[src/rtl/spi_rx_multi_if.sv]
// spi_rx_multi_if: control, SPI pins and result bundle of spi_rx_multi.
// SPI_RX_MOSI_EN adds the tx_word/mosi transmit signals.
interface spi_rx_multi_if #(
    parameter int BITS     = 16,
    parameter int CHANNELS = 2
);
    localparam int CW = (CHANNELS > 1) ? $clog2(CHANNELS) : 1;

    logic                en;
    logic [CW-1:0]       ch_sel;
    logic                miso;
    logic [CHANNELS-1:0] ss_n;
    logic                sclk;
    logic                busy;
    logic                data_valid;
    logic [CW-1:0]       data_ch;
    logic [BITS-1:0]     data_rec;
`ifdef SPI_RX_MOSI_EN
    logic [BITS-1:0]     tx_word;
    logic                mosi;

    modport master (
        input  en, ch_sel, miso, tx_word,
        output ss_n, sclk, busy, data_valid, data_ch, data_rec, mosi
    );
    modport slave (
        output en, ch_sel, miso, tx_word,
        input  ss_n, sclk, busy, data_valid, data_ch, data_rec, mosi
    );
`else
    modport master (
        input  en, ch_sel, miso,
        output ss_n, sclk, busy, data_valid, data_ch, data_rec
    );
    modport slave (
        output en, ch_sel, miso,
        input  ss_n, sclk, busy, data_valid, data_ch, data_rec
    );
`endif
endinterface

[src/rtl/spi_rx_multi.sv]
// spi_rx_multi: multi-channel SPI receive master with divider, mode, lead/gap.
// Define SPI_RX_MOSI_EN to add the tx_word/mosi transmit path.
module spi_rx_multi #(
    parameter int BITS     = 16,
    parameter int CHANNELS = 2,
    parameter int CLK_DIV  = 6,
    parameter int LEAD     = 2,
    parameter int GAP      = 2,
    parameter bit CPOL     = 1'b1,
    parameter bit CPHA     = 1'b0
) (
    input logic            clk,
    input logic            rst,
    spi_rx_multi_if.master bus
);
    localparam int CW   = (CHANNELS > 1) ? $clog2(CHANNELS) : 1;
    localparam int HALF = CLK_DIV / 2;
    localparam int LG   = (LEAD > GAP) ? LEAD : GAP;
    localparam int MAXC = (LG > CLK_DIV) ? LG : CLK_DIV;
    localparam int TW   = $clog2(MAXC + 1);
    localparam int BW   = $clog2(BITS + 1);

    localparam logic [TW-1:0] T_ONE    = TW'(1);
    localparam logic [TW-1:0] LEAD_END = TW'(LEAD - 1);
    localparam logic [TW-1:0] GAP_END  = TW'(GAP - 1);
    localparam logic [TW-1:0] DIV_END  = TW'(CLK_DIV - 1);
    localparam logic [TW-1:0] HALF_T   = TW'(HALF);
    // Sample on the leading edge (CPHA=0) or the trailing edge (CPHA=1)
    localparam logic [TW-1:0] SAMP_AT  = CPHA ? DIV_END : TW'(HALF - 1);
    localparam logic [BW-1:0] B_ONE    = BW'(1);
    localparam logic [BW-1:0] BITS_B   = BW'(BITS);
    localparam logic [CW:0]   CH_LIM   = (CW + 1)'(CHANNELS);
    localparam logic [CW-1:0] CH_MAX   = CW'(CHANNELS - 1);

    typedef enum logic [1:0] {
        S_IDLE,
        S_LEAD,
        S_XFER,
        S_GAP
    } state_t;

    state_t              state_q, state_d;
    logic [TW-1:0]       cnt_q, cnt_d;
    logic [BW-1:0]       bit_q, bit_d;
    logic [CW-1:0]       ch_q, ch_d;
    logic [BITS-1:0]     sh_q, sh_d;
    logic [CHANNELS-1:0] ss_n_q, ss_n_d;
    logic                sclk_q, sclk_d;
    logic                dv_q, dv_d;
    logic [CW-1:0]       dch_q, dch_d;
    logic [BITS-1:0]     drec_q, drec_d;
    logic                samp;
    logic                sel;
`ifdef SPI_RX_MOSI_EN
    localparam logic [TW-1:0] DRIVE_AT = CPHA ? TW'(HALF - 1) : DIV_END;
    logic [BITS-1:0]     tx_q, tx_d;
    logic                drive;
`endif

    // State register and all registered outputs
    always_ff @(posedge clk or negedge rst) begin
        if (!rst) begin
            state_q <= S_IDLE;
            cnt_q   <= '0;
            bit_q   <= '0;
            ch_q    <= '0;
            sh_q    <= '0;
            ss_n_q  <= '1;
            sclk_q  <= CPOL;
            dv_q    <= 1'b0;
            dch_q   <= '0;
            drec_q  <= '0;
`ifdef SPI_RX_MOSI_EN
            tx_q    <= '0;
`endif
        end else begin
            state_q <= state_d;
            cnt_q   <= cnt_d;
            bit_q   <= bit_d;
            ch_q    <= ch_d;
            sh_q    <= sh_d;
            ss_n_q  <= ss_n_d;
            sclk_q  <= sclk_d;
            dv_q    <= dv_d;
            dch_q   <= dch_d;
            drec_q  <= drec_d;
`ifdef SPI_RX_MOSI_EN
            tx_q    <= tx_d;
`endif
        end
    end

    // Next state, sclk phase, sampling and frame hand-off
    always_comb begin
        state_d = state_q;
        cnt_d   = cnt_q;
        bit_d   = bit_q;
        ch_d    = ch_q;
        sh_d    = sh_q;
        dv_d    = 1'b0;
        dch_d   = dch_q;
        drec_d  = drec_q;
        ss_n_d  = '1;
        sclk_d  = CPOL;
        sel     = 1'b0;
        samp    = (state_q == S_XFER) && (cnt_q == SAMP_AT);
`ifdef SPI_RX_MOSI_EN
        tx_d    = tx_q;
        // Shift only after a sample so the MSB survives a CPHA=1 lead edge
        drive   = (state_q == S_XFER) && (cnt_q == DRIVE_AT)
                  && (bit_q != BITS_B);
`endif
        unique case (state_q)
            S_IDLE: begin
                if (bus.en) begin
                    state_d = S_LEAD;
                    cnt_d   = '0;
                    bit_d   = BITS_B;
                    ch_d    = ({1'b0, bus.ch_sel} >= CH_LIM)
                              ? CH_MAX : bus.ch_sel;
`ifdef SPI_RX_MOSI_EN
                    tx_d    = bus.tx_word;
`endif
                end
            end
            S_LEAD: begin
                if (cnt_q == LEAD_END) begin
                    state_d = S_XFER;
                    cnt_d   = '0;
                end else begin
                    cnt_d = cnt_q + T_ONE;
                end
            end
            S_XFER: begin
                if (samp) begin
                    sh_d  = {sh_q[BITS-2:0], bus.miso};
                    bit_d = bit_q - B_ONE;
                end
`ifdef SPI_RX_MOSI_EN
                if (drive) begin
                    tx_d = {tx_q[BITS-2:0], 1'b0};
                end
`endif
                if (cnt_q == DIV_END) begin
                    cnt_d = '0;
                    // Last period back at CPOL: hand the frame over
                    if (bit_d == '0) begin
                        state_d = S_GAP;
                        dv_d    = 1'b1;
                        dch_d   = ch_q;
                        drec_d  = sh_d;
                    end
                end else begin
                    cnt_d = cnt_q + T_ONE;
                end
            end
            S_GAP: begin
                if (cnt_q == GAP_END) begin
                    state_d = S_IDLE;
                    cnt_d   = '0;
                end else begin
                    cnt_d = cnt_q + T_ONE;
                end
            end
            default: begin
                state_d = S_IDLE;
            end
        endcase

        sel = (state_d == S_LEAD) || (state_d == S_XFER);
        for (int i = 0; i < CHANNELS; i++) begin
            ss_n_d[i] = !(sel && (ch_d == CW'(i)));
        end
        if ((state_d == S_XFER) && (cnt_d >= HALF_T)) begin
            sclk_d = ~CPOL;
        end
    end

    assign bus.ss_n       = ss_n_q;
    assign bus.sclk       = sclk_q;
    assign bus.busy       = (state_q != S_IDLE);
    assign bus.data_valid = dv_q;
    assign bus.data_ch    = dch_q;
    assign bus.data_rec   = drec_q;
`ifdef SPI_RX_MOSI_EN
    assign bus.mosi = ((state_q == S_LEAD) || (state_q == S_XFER))
                      ? tx_q[BITS-1] : 1'b0;
`endif

endmodule

[src/flat_wrapper.sv]
// flat-port wrapper written by rule: the top's interface ports become plain ports
module spi_rx_multi_flat 
#(
    parameter int BITS     = 16,
    parameter int CHANNELS = 2,
    parameter int CLK_DIV  = 6,
    parameter int LEAD     = 2,
    parameter int GAP      = 2,
    parameter bit CPOL     = 1'b1,
    parameter bit CPHA     = 1'b0
)
  (clk, rst, bus_en, bus_ch_sel, bus_miso, bus_ss_n, bus_sclk, bus_busy, bus_data_valid, bus_data_ch, bus_data_rec);
  spi_rx_multi_if #(.BITS(BITS), .CHANNELS(CHANNELS)) bus_i ();
  input logic clk;
  input logic rst;
  input wire logic [$bits(bus_i.en)-1:0] bus_en;
  input wire logic [$bits(bus_i.ch_sel)-1:0] bus_ch_sel;
  input wire logic [$bits(bus_i.miso)-1:0] bus_miso;
  output wire logic [$bits(bus_i.ss_n)-1:0] bus_ss_n;
  output wire logic [$bits(bus_i.sclk)-1:0] bus_sclk;
  output wire logic [$bits(bus_i.busy)-1:0] bus_busy;
  output wire logic [$bits(bus_i.data_valid)-1:0] bus_data_valid;
  output wire logic [$bits(bus_i.data_ch)-1:0] bus_data_ch;
  output wire logic [$bits(bus_i.data_rec)-1:0] bus_data_rec;
  assign bus_i.en = bus_en;
  assign bus_i.ch_sel = bus_ch_sel;
  assign bus_i.miso = bus_miso;
  assign bus_ss_n = bus_i.ss_n;
  assign bus_sclk = bus_i.sclk;
  assign bus_busy = bus_i.busy;
  assign bus_data_valid = bus_i.data_valid;
  assign bus_data_ch = bus_i.data_ch;
  assign bus_data_rec = bus_i.data_rec;
  spi_rx_multi #(.BITS(BITS), .CHANNELS(CHANNELS), .CLK_DIV(CLK_DIV), .LEAD(LEAD), .GAP(GAP), .CPOL(CPOL), .CPHA(CPHA)) u_core (.clk(clk), .rst(rst), .bus(bus_i));
endmodule
[config.mk]
export PLATFORM = asap7
export DESIGN_NAME = spi_rx_multi_flat
export DESIGN_NICKNAME = d
export VERILOG_FILES = /design/src/rtl/spi_rx_multi_if.sv /design/src/rtl/spi_rx_multi.sv /design/src/flat_wrapper.sv
export SDC_FILE = /design/constraint.sdc
export NUM_CORES = 1
export LEC_CHECK = 0
export BUFFER_PORTS_ARGS = -buffer_cell BUFx2_ASAP7_75t_R
export CELL_PAD_IN_SITES_DETAIL_PLACEMENT = 0
export CELL_PAD_IN_SITES_GLOBAL_PLACEMENT = 2
export CORE_UTILIZATION = 44
export CORNER = BC
export DETAILED_ROUTE_END_ITERATION = 12
export PLACE_DENSITY = 0.91
export SETUP_SLACK_MARGIN = 5.0
export SLEW_MARGIN = 20
export SYNTH_ARGS = -nofsm -noshare
export SYNTH_HDL_FRONTEND = slang
export SYNTH_SLANG_ARGS = --single-unit
[constraint.sdc]
# times in ps, capacitances in fF
create_clock -name clk -period 458 [get_ports clk]
set_clock_uncertainty 20 [all_clocks]
set_input_delay 91.6 -clock clk [delete_from_list [all_inputs] [get_ports clk]]
set_output_delay 91.6 -clock clk [all_outputs]
set_load 5 [all_outputs]
; ---- Word level (Yosys, flattened, before mapping)
; Cells that the tools add are included.
; Widths: inputs -> output; s select.
[totals]
regBits = 48
latch_bits = 0
ram_bits = 0
romBits = 0
n_memories = 0
out_inout_bits = 22
word_cells = 58
[classes]
multipliers = 0
n_eq_ne = 9
div = 0
n_bitwise = 1
n_lt_le_gt_ge = 1
mux = 21
add_sub_neg = 2
reduce_logical = 14
shifts = 0
[ops]
columns = cell, count
row1 = $mux 16, 1
row2 = $mux 5, 3
row3 = $mux 2, 5
row4 = $pmux 5 s2, 1
row5 = $mux 3, 3
row6 = $pmux 3 s3, 1
row7 = $pmux 2 s4, 1
row8 = $eq 2x2->1 const B, 3
row9 = $mux 1, 6
row10 = $logic_not 5->1, 1
row11 = $sub 5x1->5 const B, 1
row12 = $eq 2x1->1 const B, 2
row13 = $logic_and 1x1->1, 4
row14 = $reduce_bool 2->1, 2
row15 = $add 3x1->3 const B, 1
row16 = $eq 3x1->1 const B, 1
row17 = $eq 3x2->1 const B, 1
row18 = $eq 3x3->1 const B, 1
row19 = $ge 3x2->1 const B, 1
row20 = $reduce_and 3->1, 1
row21 = $logic_not 1->1, 2
row22 = $logic_not 2->1, 1
row23 = $ne 2x2->1 const B, 1
row24 = $reduce_and 2->1, 1
row25 = other kinds (3), 3

; ---- Logic depth before layout (Yosys ltp)
; Gate-level depths: netlist of the first run.
[logic_depth]
ltp_word = 12
mapped_depth = 7
mapped_depth_nobuf = 6

; ---- Least setup slack after synthesis of the first run
; OpenSTA, ideal clock, no wires.
[synth_timing]
path_type = register -> register
from = register u_core.state_q[1]
to = register u_core.bit_q[3]
path_slack_ps = 246.2
required_time_ps = 432.7
arrival_time_ps = 186.5
path_stages_with_launch = 7
cell_sequence = DFFASRHQNx1 INVx4 AND5x1 BUFx6f AND4x1 NOR3x1 AO21x2
[synth_between]
elab_chain_len = 5
elab_cells_between_ends = 9
[synth_rtl]
columns = item, line_no
row1 = "start, declared", spi_rx_multi.sv:42  ; state_t state_q, state_d;
row2 = "start signal, assigned", spi_rx_multi.sv:77  ; state_q <= state_d;
row3 = $eq 2x2->1, "spi_rx_multi.sv:106, spi_rx_multi.sv:113"
row4 = $logic_and 1x1->1, spi_rx_multi.sv:106  ; samp = (state_q == S_XFER) && (cnt_q == SAMP_AT);
row5 = $mux 5, spi_rx_multi.sv:135  ; if (samp) begin
row6 = $mux 5, spi_rx_multi.sv:113  ; unique case (state_q)
row7 = $pmux 5 s2, spi_rx_multi.sv:113
row8 = "end signal, assigned", spi_rx_multi.sv:79  ; bit_q <= bit_d;
row9 = "end, declared", spi_rx_multi.sv:44  ; logic [BW-1:0] bit_q, bit_d;
; Several ways; a longest one is shown, not always the timed one. The select of a mux whose other input is x is not followed.
; A chain may end at the register's enable or synchronous reset.

; ---- Worst setup path in the final report of the first run
[layout_timing]
from = register u_core.cnt_q[0]
to = register u_core.drec_q[1], in the netlist u_core.bus.data_rec[1]
[layout_between]
elab_chain_len = 6
elab_cells_between_ends = 8
[layout_rtl]
columns = item, line_no
row1 = "start, declared", spi_rx_multi.sv:43  ; logic [TW-1:0] cnt_q, cnt_d;
row2 = "start signal, assigned", spi_rx_multi.sv:78  ; cnt_q <= cnt_d;
row3 = $eq 3x2->1, spi_rx_multi.sv:106
row4 = $logic_and 1x1->1, spi_rx_multi.sv:106
row5 = $mux 5, spi_rx_multi.sv:135
row6 = $mux 5, spi_rx_multi.sv:113
row7 = $logic_not 5->1, spi_rx_multi.sv:147  ; if (bit_d == '0) begin
row8 = $reduce_and 3->1 (no line), n/a
row9 = "end signal, assigned", spi_rx_multi.sv:86  ; drec_q <= drec_d;
row10 = "end, declared", spi_rx_multi.sv:51  ; logic [BITS-1:0] drec_q, drec_d;
; Several ways; a longest one is shown, not always the timed one. The select of a mux whose other input is x is not followed.

==> results.md, run 1 <==
- CTS root buf: BUFx2
- CP Cell Sequence: OR4x1 -> OR5x1 -> NAND2x1 -> OA21x2
- I/O Buffers: 26
- Top FF cell, synth: DFFASRHQNx1
- Grt M3 use: 0.103
- CP Launch Type: register
- Share of the yosys chip area belonging to registers: 0.549
- Total track usage: 0.0566
- Worst-Skew Late Latency: 42 ps
- Vert. Die Dim: 10.7 um
- Nets: 282
- DR pass1 iterations: 2
- Die extent in x: 10.7 um
- Rows: 31
- GRT M4 Usage: 0.0198
- Reg clk slew, reported paths: 34 ps
- Clock sink total: 48
- Slowest-stage cell, CP: OR5x1
- Routed Antenna Nets: 0
- Final Slew Violations: 0
- WS Path Type: reg -> reg
- Final Hold Vio Count: 0
- Peak VDD IR: 2660 uV
- First-pass GRT wire length: 833 um
- Depth of the CTS H-tree: 2
- DRT iter0 DRCs: 38
- Wirelength per Cell: 1.41 um
- Total wire length: 480 um
- Vias: 1961
- Post-synth ARST share: 1.00
- Post-CTS Hold Fix Bufs: 0
- Die ar.: 114 um2
- Share of layout cells above drive strength 1: 0.291
- Post-synthesis cell count: 210
- Congestion Overflow GR: 0
- Power per cell area: 16900 mW/mm2
- Avg Inst Size Synth: 0.158 um2
- Slew @ Worst Pin: 201 ps
- CTS tree: built
- Gpl congestion: 0.520
- Unrepaired setup endpoints after global routing: false
- Critical path fanouts, max: 32
- Max cap viols: 0
- FILL cells: 410
- Yosys warns: 1
- Signal arrival time at the worst endpoint: 304 ps
- Multi-input logic area: 11.6 um2
- F_max: 3380 MHz
- Post-route setup TNS: 0 ps
- Reg area: 18.2 um2
- Delay of the slowest critical-path stage: 107 ps
- Vias in the first global route: 1840
- WHS: 17.4 ps
- Crit. End Element: register
- Dpl ws: 172 ps
- Vias per inst: 5.77
- Area grow syn2layout: 14.0%
- Register bit total from synthesis: 48
- DP Wirelength: 330 um
- Run status: finished clean
- Initial Util: 0.458
- Largest net degree at the start of global routing: 49
- Core ar.: 72.3 um2
- Crit path max-delay family: simple AND/OR/NAND/NOR gates
- Min Tclk post-route: 296 ps
- Max Root-Sink Buffers: 2
- WP data required: 466 ps
- HP Class: reg -> reg
- N_diodes: 0
- Post-synth cell types: 32
- Drt drc: 0
- PnR worst setup slack: 162 ps
- GRT M2 Usage: 0.136
- Period utilization: 0.646
- CP bufs+invs: 0
- Synthesized area: 33.2 um2
- Post-CTS setup buffer count: 0
- Power Total: 637 uW
- LEAKAGE: 0.0167 uW
- Max-slew headroom: 0.371
- # resized after CTS: 0
- Core Util, Final: 0.523
- Ports: 27
- Most Crowded Layer GR: M2
- Final setup viols: 0
- CTS buffer count: 5
## stage by stage
step	cells	cell area [um2]
after floorplan	257	35.2
after global placement	332	37.1
after detailed placement	332	37.1
after CTS	340	37.8
after global routing	340	37.8
final	340	37.8
## cell type report
class / instances / area share
clock buffer: 6 / 0.0143
clock inverter: 2 / 0.00463
inverter: 32 / 0.0386
multi-input combinational: 116 / 0.308
sequential: 48 / 0.481
tap: 62 / 0.0478
tie: 48 / 0.0555
timing repair buffer: 26 / 0.0501
## registers in the layout, indices dropped and copies added (netlist names)
register,cells
u_core.bit_q,5
u_core.bus.data_ch,1
u_core.bus.data_rec,16
u_core.bus.data_valid,1
u_core.bus.sclk,1
u_core.bus.ss_n,2
u_core.ch_q,1
u_core.cnt_q,3
u_core.sh_q,16
u_core.state_q,2
## final timing paths
path,depth (start not counted),slack [ps],startpoint,end
worst max-delay path,4,162,u_core.cnt_q[0],u_core.bus.data_rec[1]
worst min-delay path,1,17,u_core.sh_q[15],u_core.sh_q[15]
worst max register to register,4,162,u_core.cnt_q[0],u_core.bus.data_rec[1]
worst min register to register,1,17,u_core.sh_q[15],u_core.sh_q[15]
max in group asynchronous,1,302,rst,u_core.bus.sclk
min in group asynchronous,1,56,rst,u_core.bus.data_rec[10]
## synth_stat cells (2+ instances only)
cell,n,area share
AOI21x1,16,0.056
OA21x2,21,0.065
OR3x1,3,0.0079
AND2x2,16,0.042
NOR2x1,3,0.0079
AND3x1,5,0.013
BUFx6f,6,0.026
AO21x1,8,0.021
OAI21x1,4,0.014
BUFx3,4,0.011
DFFASRHQNx1,48,0.55
BUFx12f,2,0.016
AND4x1,3,0.0092
NAND2x1,22,0.058
OR3x2,2,0.0062
INVx1,30,0.040
AND5x1,2,0.0070
## worst reg2reg max path: cells and delay by family, from the launching register on
kind	cells	stage delay, ps
simple gates	3	174
flops	1	68
compound gates	1	19
## metal layers
metal	up-vias	routed length, um
M7	-	0
M6	0	0
M5	0	20
M4	22	36
M3	79	228
M2	1107	195
M1	753	-
## logic make-up (layout without fill, tap and decap cells)
family | count (synthesis) | count (layout) | synth area share
compound gates | 53 | 53 | 0.171
buf+inv | 45 | 66 | 0.0989
xor+xnor | 2 | 2 | 0.00967
simple gates | 61 | 61 | 0.170
flops | 48 | 48 | 0.549
other cells | 1 | 48 | 0.00132
## placed cells by master, fill, tap and decap left out, drive strengths merged
master	n
DFFASRHQN	48
TIEHI	48
INV	34
BUF	32
NAND2	23
OA21	21
AND2	16
AOI21	16
AO21	9
AND3	5
OR3	5
OAI21	4
AND4	3
NOR2	3
AND5	2
XNOR2	1
OA211	1
AO22	1
OR2	1
OR4	1
OR5	1
NOR3	1
XOR2	1
OAI22	1
## power by group
group	switching [uW]	internal (uW)	leakage [uW]
Combinational	142	120	0.0109
Clock	52.8	27.9	0.000500
Sequential	62.1	233	0.00534
Note: power is estimated with default switching activity, not from simulation.
==> run 2: changes to the inputs <==
CORE_UTILIZATION = 41   (was 44)
PLACE_DENSITY = 0.86   (was 0.91)
clock period = 310 ps   (was 458 ps; I/O delays follow)
==> results.md, run 2 (synthesis gave the netlist of run 1 again) <==
- Run status: finished clean
- Max-slew headroom: 0.619
- Clock sink total: 48
- Ports: 27
- Vias: 1927
- CTS buffer count: 5
- Initial Util: 0.415
- LEAKAGE: 0.0168 uW
- R2R Path Start: u_core.state_q[1]
- Power per cell area: 24200 mW/mm2
- Routed Antenna Nets: 0
- Most frequent cells in the layout: DFFASRHQNx1 (48), TIEHIx1 (48), BUFx2 (31)
- Gpl congestion: 0.496
- Area grow syn2layout: 14.3%
- Reg clk slew, reported paths: 31 ps
- Crit path max-delay family: flip-flops
- CTS tree: built
- PnR worst setup slack: 62.8 ps
- Congestion Overflow GR: 0
- WS Path Type: reg -> out
- Total wire length: 502 um
- R2r endpoint: u_core.bus.data_rec[3]
- Period utilization: 0.797
- R2r setup slk: 68 ps
- Dpl ws: 73.7 ps
- Clock network power share: 0.102
- DRT iter0 DRCs: 69
- CP bufs+invs: 1
- F_max: 4040 MHz
- DP Wirelength: 353 um
- Depth of the CTS H-tree: 2
- Vert. Die Dim: 11.0 um
- Post-route setup TNS: 0 ps
- Post-CTS setup buffer count: 0
- First-pass GRT wire length: 861 um
- DR pass1 iterations: 2
- CP Cell Sequence: NAND2x2 -> BUFx2
- Share of layout cells above drive strength 1: 0.294
- Seq pwr share: 0.475
- Switch share: 0.405
- FILL cells: 448
- HP Class: in -> reg
- Core ar.: 79.9 um2
- # resized after CTS: 0
- Slowest-stage cell, CP: DFFASRHQNx1
- Vias in the first global route: 1891
- Power Total: 917 uW
- CP Launch Type: register
- Delay of the slowest critical-path stage: 72 ps
- Peak VDD IR: 3800 uV
- Min Tclk post-route: 247 ps
- WP data required: 228 ps
- CTS root buf: BUFx2
- Largest net degree at the start of global routing: 36
- Worst-Skew Late Latency: 41 ps
- Post-CTS Hold Fix Bufs: 0
- Critical path fanouts, max: 9
- Final setup viols: 0
- Min-delay src: bus_ch_sel
- Int Power: 545 uW
- Net switching power: 372 uW
- Nets: 285
- Hold Path End: u_core.ch_q
- Rows: 33
- Slew @ Worst Pin: 122 ps
- Unrepaired setup endpoints after global routing: false
- Drt drc: 0
- Critical Path Source: u_core.state_q[0]
- Die extent in x: 11.0 um
- Final Hold Vio Count: 0
- Max Root-Sink Buffers: 2
- N_diodes: 0
- Total track usage: 0.0536
- I/O Buffers: 26
- Comb power frac: 0.423
- Wirelength per Cell: 1.46 um
- Crit. End Element: output port
- Final Slew Violations: 0
- Die ar.: 121 um2
- Vias per inst: 5.59
- Max cap viols: 0
- Hold path depth: 3
- Worst reg-to-reg path cell count: 5
- Signal arrival time at the worst endpoint: 165 ps
run 2: cell types whose count changed in the layout (fill, tap and decap cells not counted), sizes merged:
| cell | before | now |
|---|---|---|
| BUF | 32 | 34 |
| INV | 34 | 33 |
run 2: how the worst max path moves through the flow:
stage                                    to  slack [ps]  depth (start not counted)
floorplan                   u_core.bit_q[3]          98                          6
global placement    u_core.bus.data_rec[13]          75                          5
detailed placement   u_core.bus.data_rec[1]          74                          5
CTS                                bus_busy          63                          2
global route                       bus_busy          58                          2
finish                             bus_busy          63                          2
run 2: power by group through the flow:
stage	clock [uW]	combinational (uW)	sequential, uW
2_1_floorplan	0	361	418
3_3_place_gp	0	389	443
3_5_place_dp	0	390	444
4_1_cts	96.2	392	437
5_1_grt	101	407	443
6_report	93.2	388	436
run 2: metrics by stage:
stage / cells / utilization / area, um2 / hold slack, ps
3_3_place_gp: 339 / 0.469 / 37.5 / 17.3
5_1_grt: 345 / 0.475 / 37.9 / 11.0
4_1_cts: 345 / 0.475 / 37.9 / 12.0
2_1_floorplan: 257 / - / 35.2 / 16.0
3_5_place_dp: 339 / 0.469 / 37.5 / 17.3
6_report: 345 / 0.475 / 37.9 / 11.9
run 2: area by class of cell:
type	count	area [um2]	area share
inverter	32	1.46	0.0385
sequential	48	18.2	0.480
clock buffer	5	0.365	0.00962
clock inverter	1	0.0729	0.00192
multi-input combinational	116	11.6	0.307
timing repair buffer	29	2.16	0.0569
tie	48	2.10	0.0554
tap	66	1.92	0.0508
run 2: worst register-to-register path: cells and delay by family (launching register included):
family | cells | stage delay [ps]
AOI/OAI and AO/OA | 2 | 49
buffers and inverters | 1 | 15
DFF | 1 | 68
and+or+nand+nor | 2 | 78
run 2: per-layer routing:
metal / routed length (um) / global-route usage / vias up / share of wire
M3: 253 / 0.109 / 69 / 0.50
M5: 15 / 0.0165 / 0 / 0.030
M7: 0 / 0 / - / 0
M2: 203 / 0.119 / 1080 / 0.40
M1: - / - / 757 / -
M4: 29 / 0.0185 / 21 / 0.058
M6: 0 / 0 / 0 / 0
==> run 3: changes to the inputs <==
ABC_AREA = 1   (was not set)
CORE_UTILIZATION = 40   (was 41)
PLACE_DENSITY = 0.85   (was 0.86)
clock period = 230 ps   (was 310 ps; I/O delays follow)
==> results.md, run 3 <==
- Run status: finished clean
- Critical path fanouts, max: 7
- Ranking of synthesized cells by area: DFFASRHQNx1 (50%), OAI21x1 (7.7%), INVx1 (6.8%)
- Congestion Overflow GR: 0
- Most frequent cell after synthesis: INVx1
- Placed cells: 394
- DP Wirelength: 423 um
- Gpl congestion: 0.527
- Max-slew headroom: 0.729
- Drt drc: 0
- Vias per inst: 5.47
- Largest net degree at the start of global routing: 26
- Total track usage: 0.0549
- Total wire length: 568 um
- Multi-input logic area: 14.7 um2
- Synthesized area: 36.2 um2
- Final setup viols: 0
- Clock sink total: 48
- N_diodes: 0
- Vias: 2268
- Top cell type's share of synthesized area: 0.503
- Reg area: 18.2 um2
- Dpl ws: 2.44 ps
- Most frequent cells in the layout: INVx1 (54), DFFASRHQNx1 (48), TIEHIx1 (48)
- Post-route setup TNS: 0 ps
- Max Root-Sink Buffers: 2
- First-pass GRT wire length: 970 um
- I/O Buffers: 26
- Crit. End Element: register
- Vias in the first global route: 2187
- Final Hold Vio Count: 0
- Routed Antenna Nets: 0
- Signal arrival time at the worst endpoint: 231 ps
- Slew @ Worst Pin: 86.6 ps
- Post-synthesis cell count: 248
- M4 Wirelength: 27 um
- Period utilization: 0.973
- Top cells by count, synth: INVx1 (56), DFFASRHQNx1 (48), OAI21x1 (24), AO21x1 (22)
- Top Metal Used: M5
- Share of the yosys chip area belonging to registers: 0.503
- Commonest non-fill, non-tap cell in the layout: INVx1
- Register bit total from synthesis: 48
- Initial Util: 0.417
- CTS root buf: BUFx2
- CTS tree: built
- Rows: 34
- Wirelength per Cell: 1.37 um
- M3 WL: 296 um
- WHS: 4.85 ps
- F_max: 4470 MHz
- FILL cells: 478
- Worst-Skew Late Latency: 40 ps
- Worst reg-to-reg path cell count: 10
- CTS buffer count: 5
- Biggest area consumer among synthesized cells: DFFASRHQNx1
- LEAKAGE: 0.0265 uW
- Area grow syn2layout: 24.2%
- HP Class: in -> async
- Avg Inst Size Synth: 0.146 um2
- Post-synth ARST share: 1.00
- Min Tclk post-route: 224 ps
- Yosys warns: 1
- DR pass1 iterations: 2
- Max cap viols: 0
- Die ar.: 132 um2
- Power per cell area: 8530 mW/mm2
- CP Launch Type: register
- Final Slew Violations: 0
- WP data required: 237 ps
- Share of layout cells above drive strength 1: 0.331
- Top FF cell, synth: DFFASRHQNx1
- Nets: 351
- Vert. Die Dim: 11.5 um
- Ports: 27
- WS Path Type: reg -> reg
- Peak VDD IR: 3290 uV
- Die extent in x: 11.5 um
- Core ar.: 86.8 um2
- Layout Cells excl Fill: 415
- Depth of the CTS H-tree: 2
- Unrepaired setup endpoints after global routing: true
- DRT iter0 DRCs: 54
- PnR worst setup slack: 6.31 ps
- Reg clk slew, reported paths: 30 ps
- Sum of routed wire segments on M2: 221 um
- Post-synth cell types: 26
run 3: changes by cell type in the layout (fill, tap and decap cells not counted), moves of 4 or more:
cell / change
AO21x1: +14
NAND2x1: -9
INVx1: +24
NOR2x2: +5
OA21x2: -20
BUFx3: +16
BUFx6f: +4
OAI21x1: +20
AOI21x1: -8
NAND2x2: +19
run 3: repair_timing:
| item | 4_1_cts | 5_1_grt |
|---|---|---|
| setup endpoints to repair | 18 | 18 |
| pin swaps | 0 | 16 |
| endpoints found under the hold margin | 21 | 0 |
| cloned | 0 | 2 |
| setup buffers | 2 | 8 |
| hold buffers | 1 | 0 |
| resized for setup | 2 | 13 |
run 3: per-stage QoR:
step	area (um2)	utilization	power [uW]
2_1_floorplan	38.2	-	224
3_3_place_gp	42.3	0.488	234
3_5_place_dp	42.3	0.488	234
4_1_cts	43.4	0.500	386
5_1_grt	44.9	0.518	396
6_report	44.9	0.518	383
run 3: cell families (layout without fill, tap and decap cells):
group,Yosys count,after routing,share of synthesized area
and+or+nand+nor,70,70,0.206
buffers and inverters,67,119,0.104
AOI/OAI and AO/OA,59,59,0.172
DFF,48,48,0.503
xor gates and xnor gates,3,3,0.0133
other,1,48,0.00121
run 3: final cells by class:
type | instances | area share
sequential | 48 | 0.405
multi-input combinational | 132 | 0.327
timing repair buffer | 51 | 0.100
inverter | 60 | 0.0616
tie | 48 | 0.0467
tap | 68 | 0.0441
clock buffer | 8 | 0.0152
run 3: power breakdown:
group          internal (uW)  switching, uW  total (uW)
Sequential               201           1.39         202
Combinational           7.04           18.6        25.6
Clock                   60.2           95.1         155
Total                    268            115         383
run 3: path summary, 6_finish.rpt:
| kind | from | endpoint | slack, ps |
|---|---|---|---|
| worst max-delay path | u_core.cnt_q[1] | u_core.bus.data_rec[2] | 6 |
| worst min-delay path | rst | u_core.bus.data_rec[15] | 5 |
| worst max register to register | u_core.cnt_q[1] | u_core.bus.data_rec[2] | 6 |
| worst min register to register | u_core.sh_q[5] | u_core.sh_q[6] | 27 |
| max in group asynchronous | rst | u_core.sh_q[10] | 125 |
| min in group clk | bus_miso | u_core.sh_q[0] | 7 |
run 3: worst max-delay path, stage by stage, from the launching register on:
cell	delay, ps
DFFASRHQNx1	49
INVx2	20
NOR2x2	17
NAND2x2	15
INVx2	6
NAND2x1	10
AOI21x1	11
NAND2x2	22
BUFx6f	22
NAND2x2	8
OAI21x1	6
run 3: metal layers:
metal  global-route usage  up-vias
M7                      0        -
M6                      0        0
M5                 0.0176        0
M4                 0.0179       26
M3                  0.113       83
M2                  0.120     1265
M1                      -      894
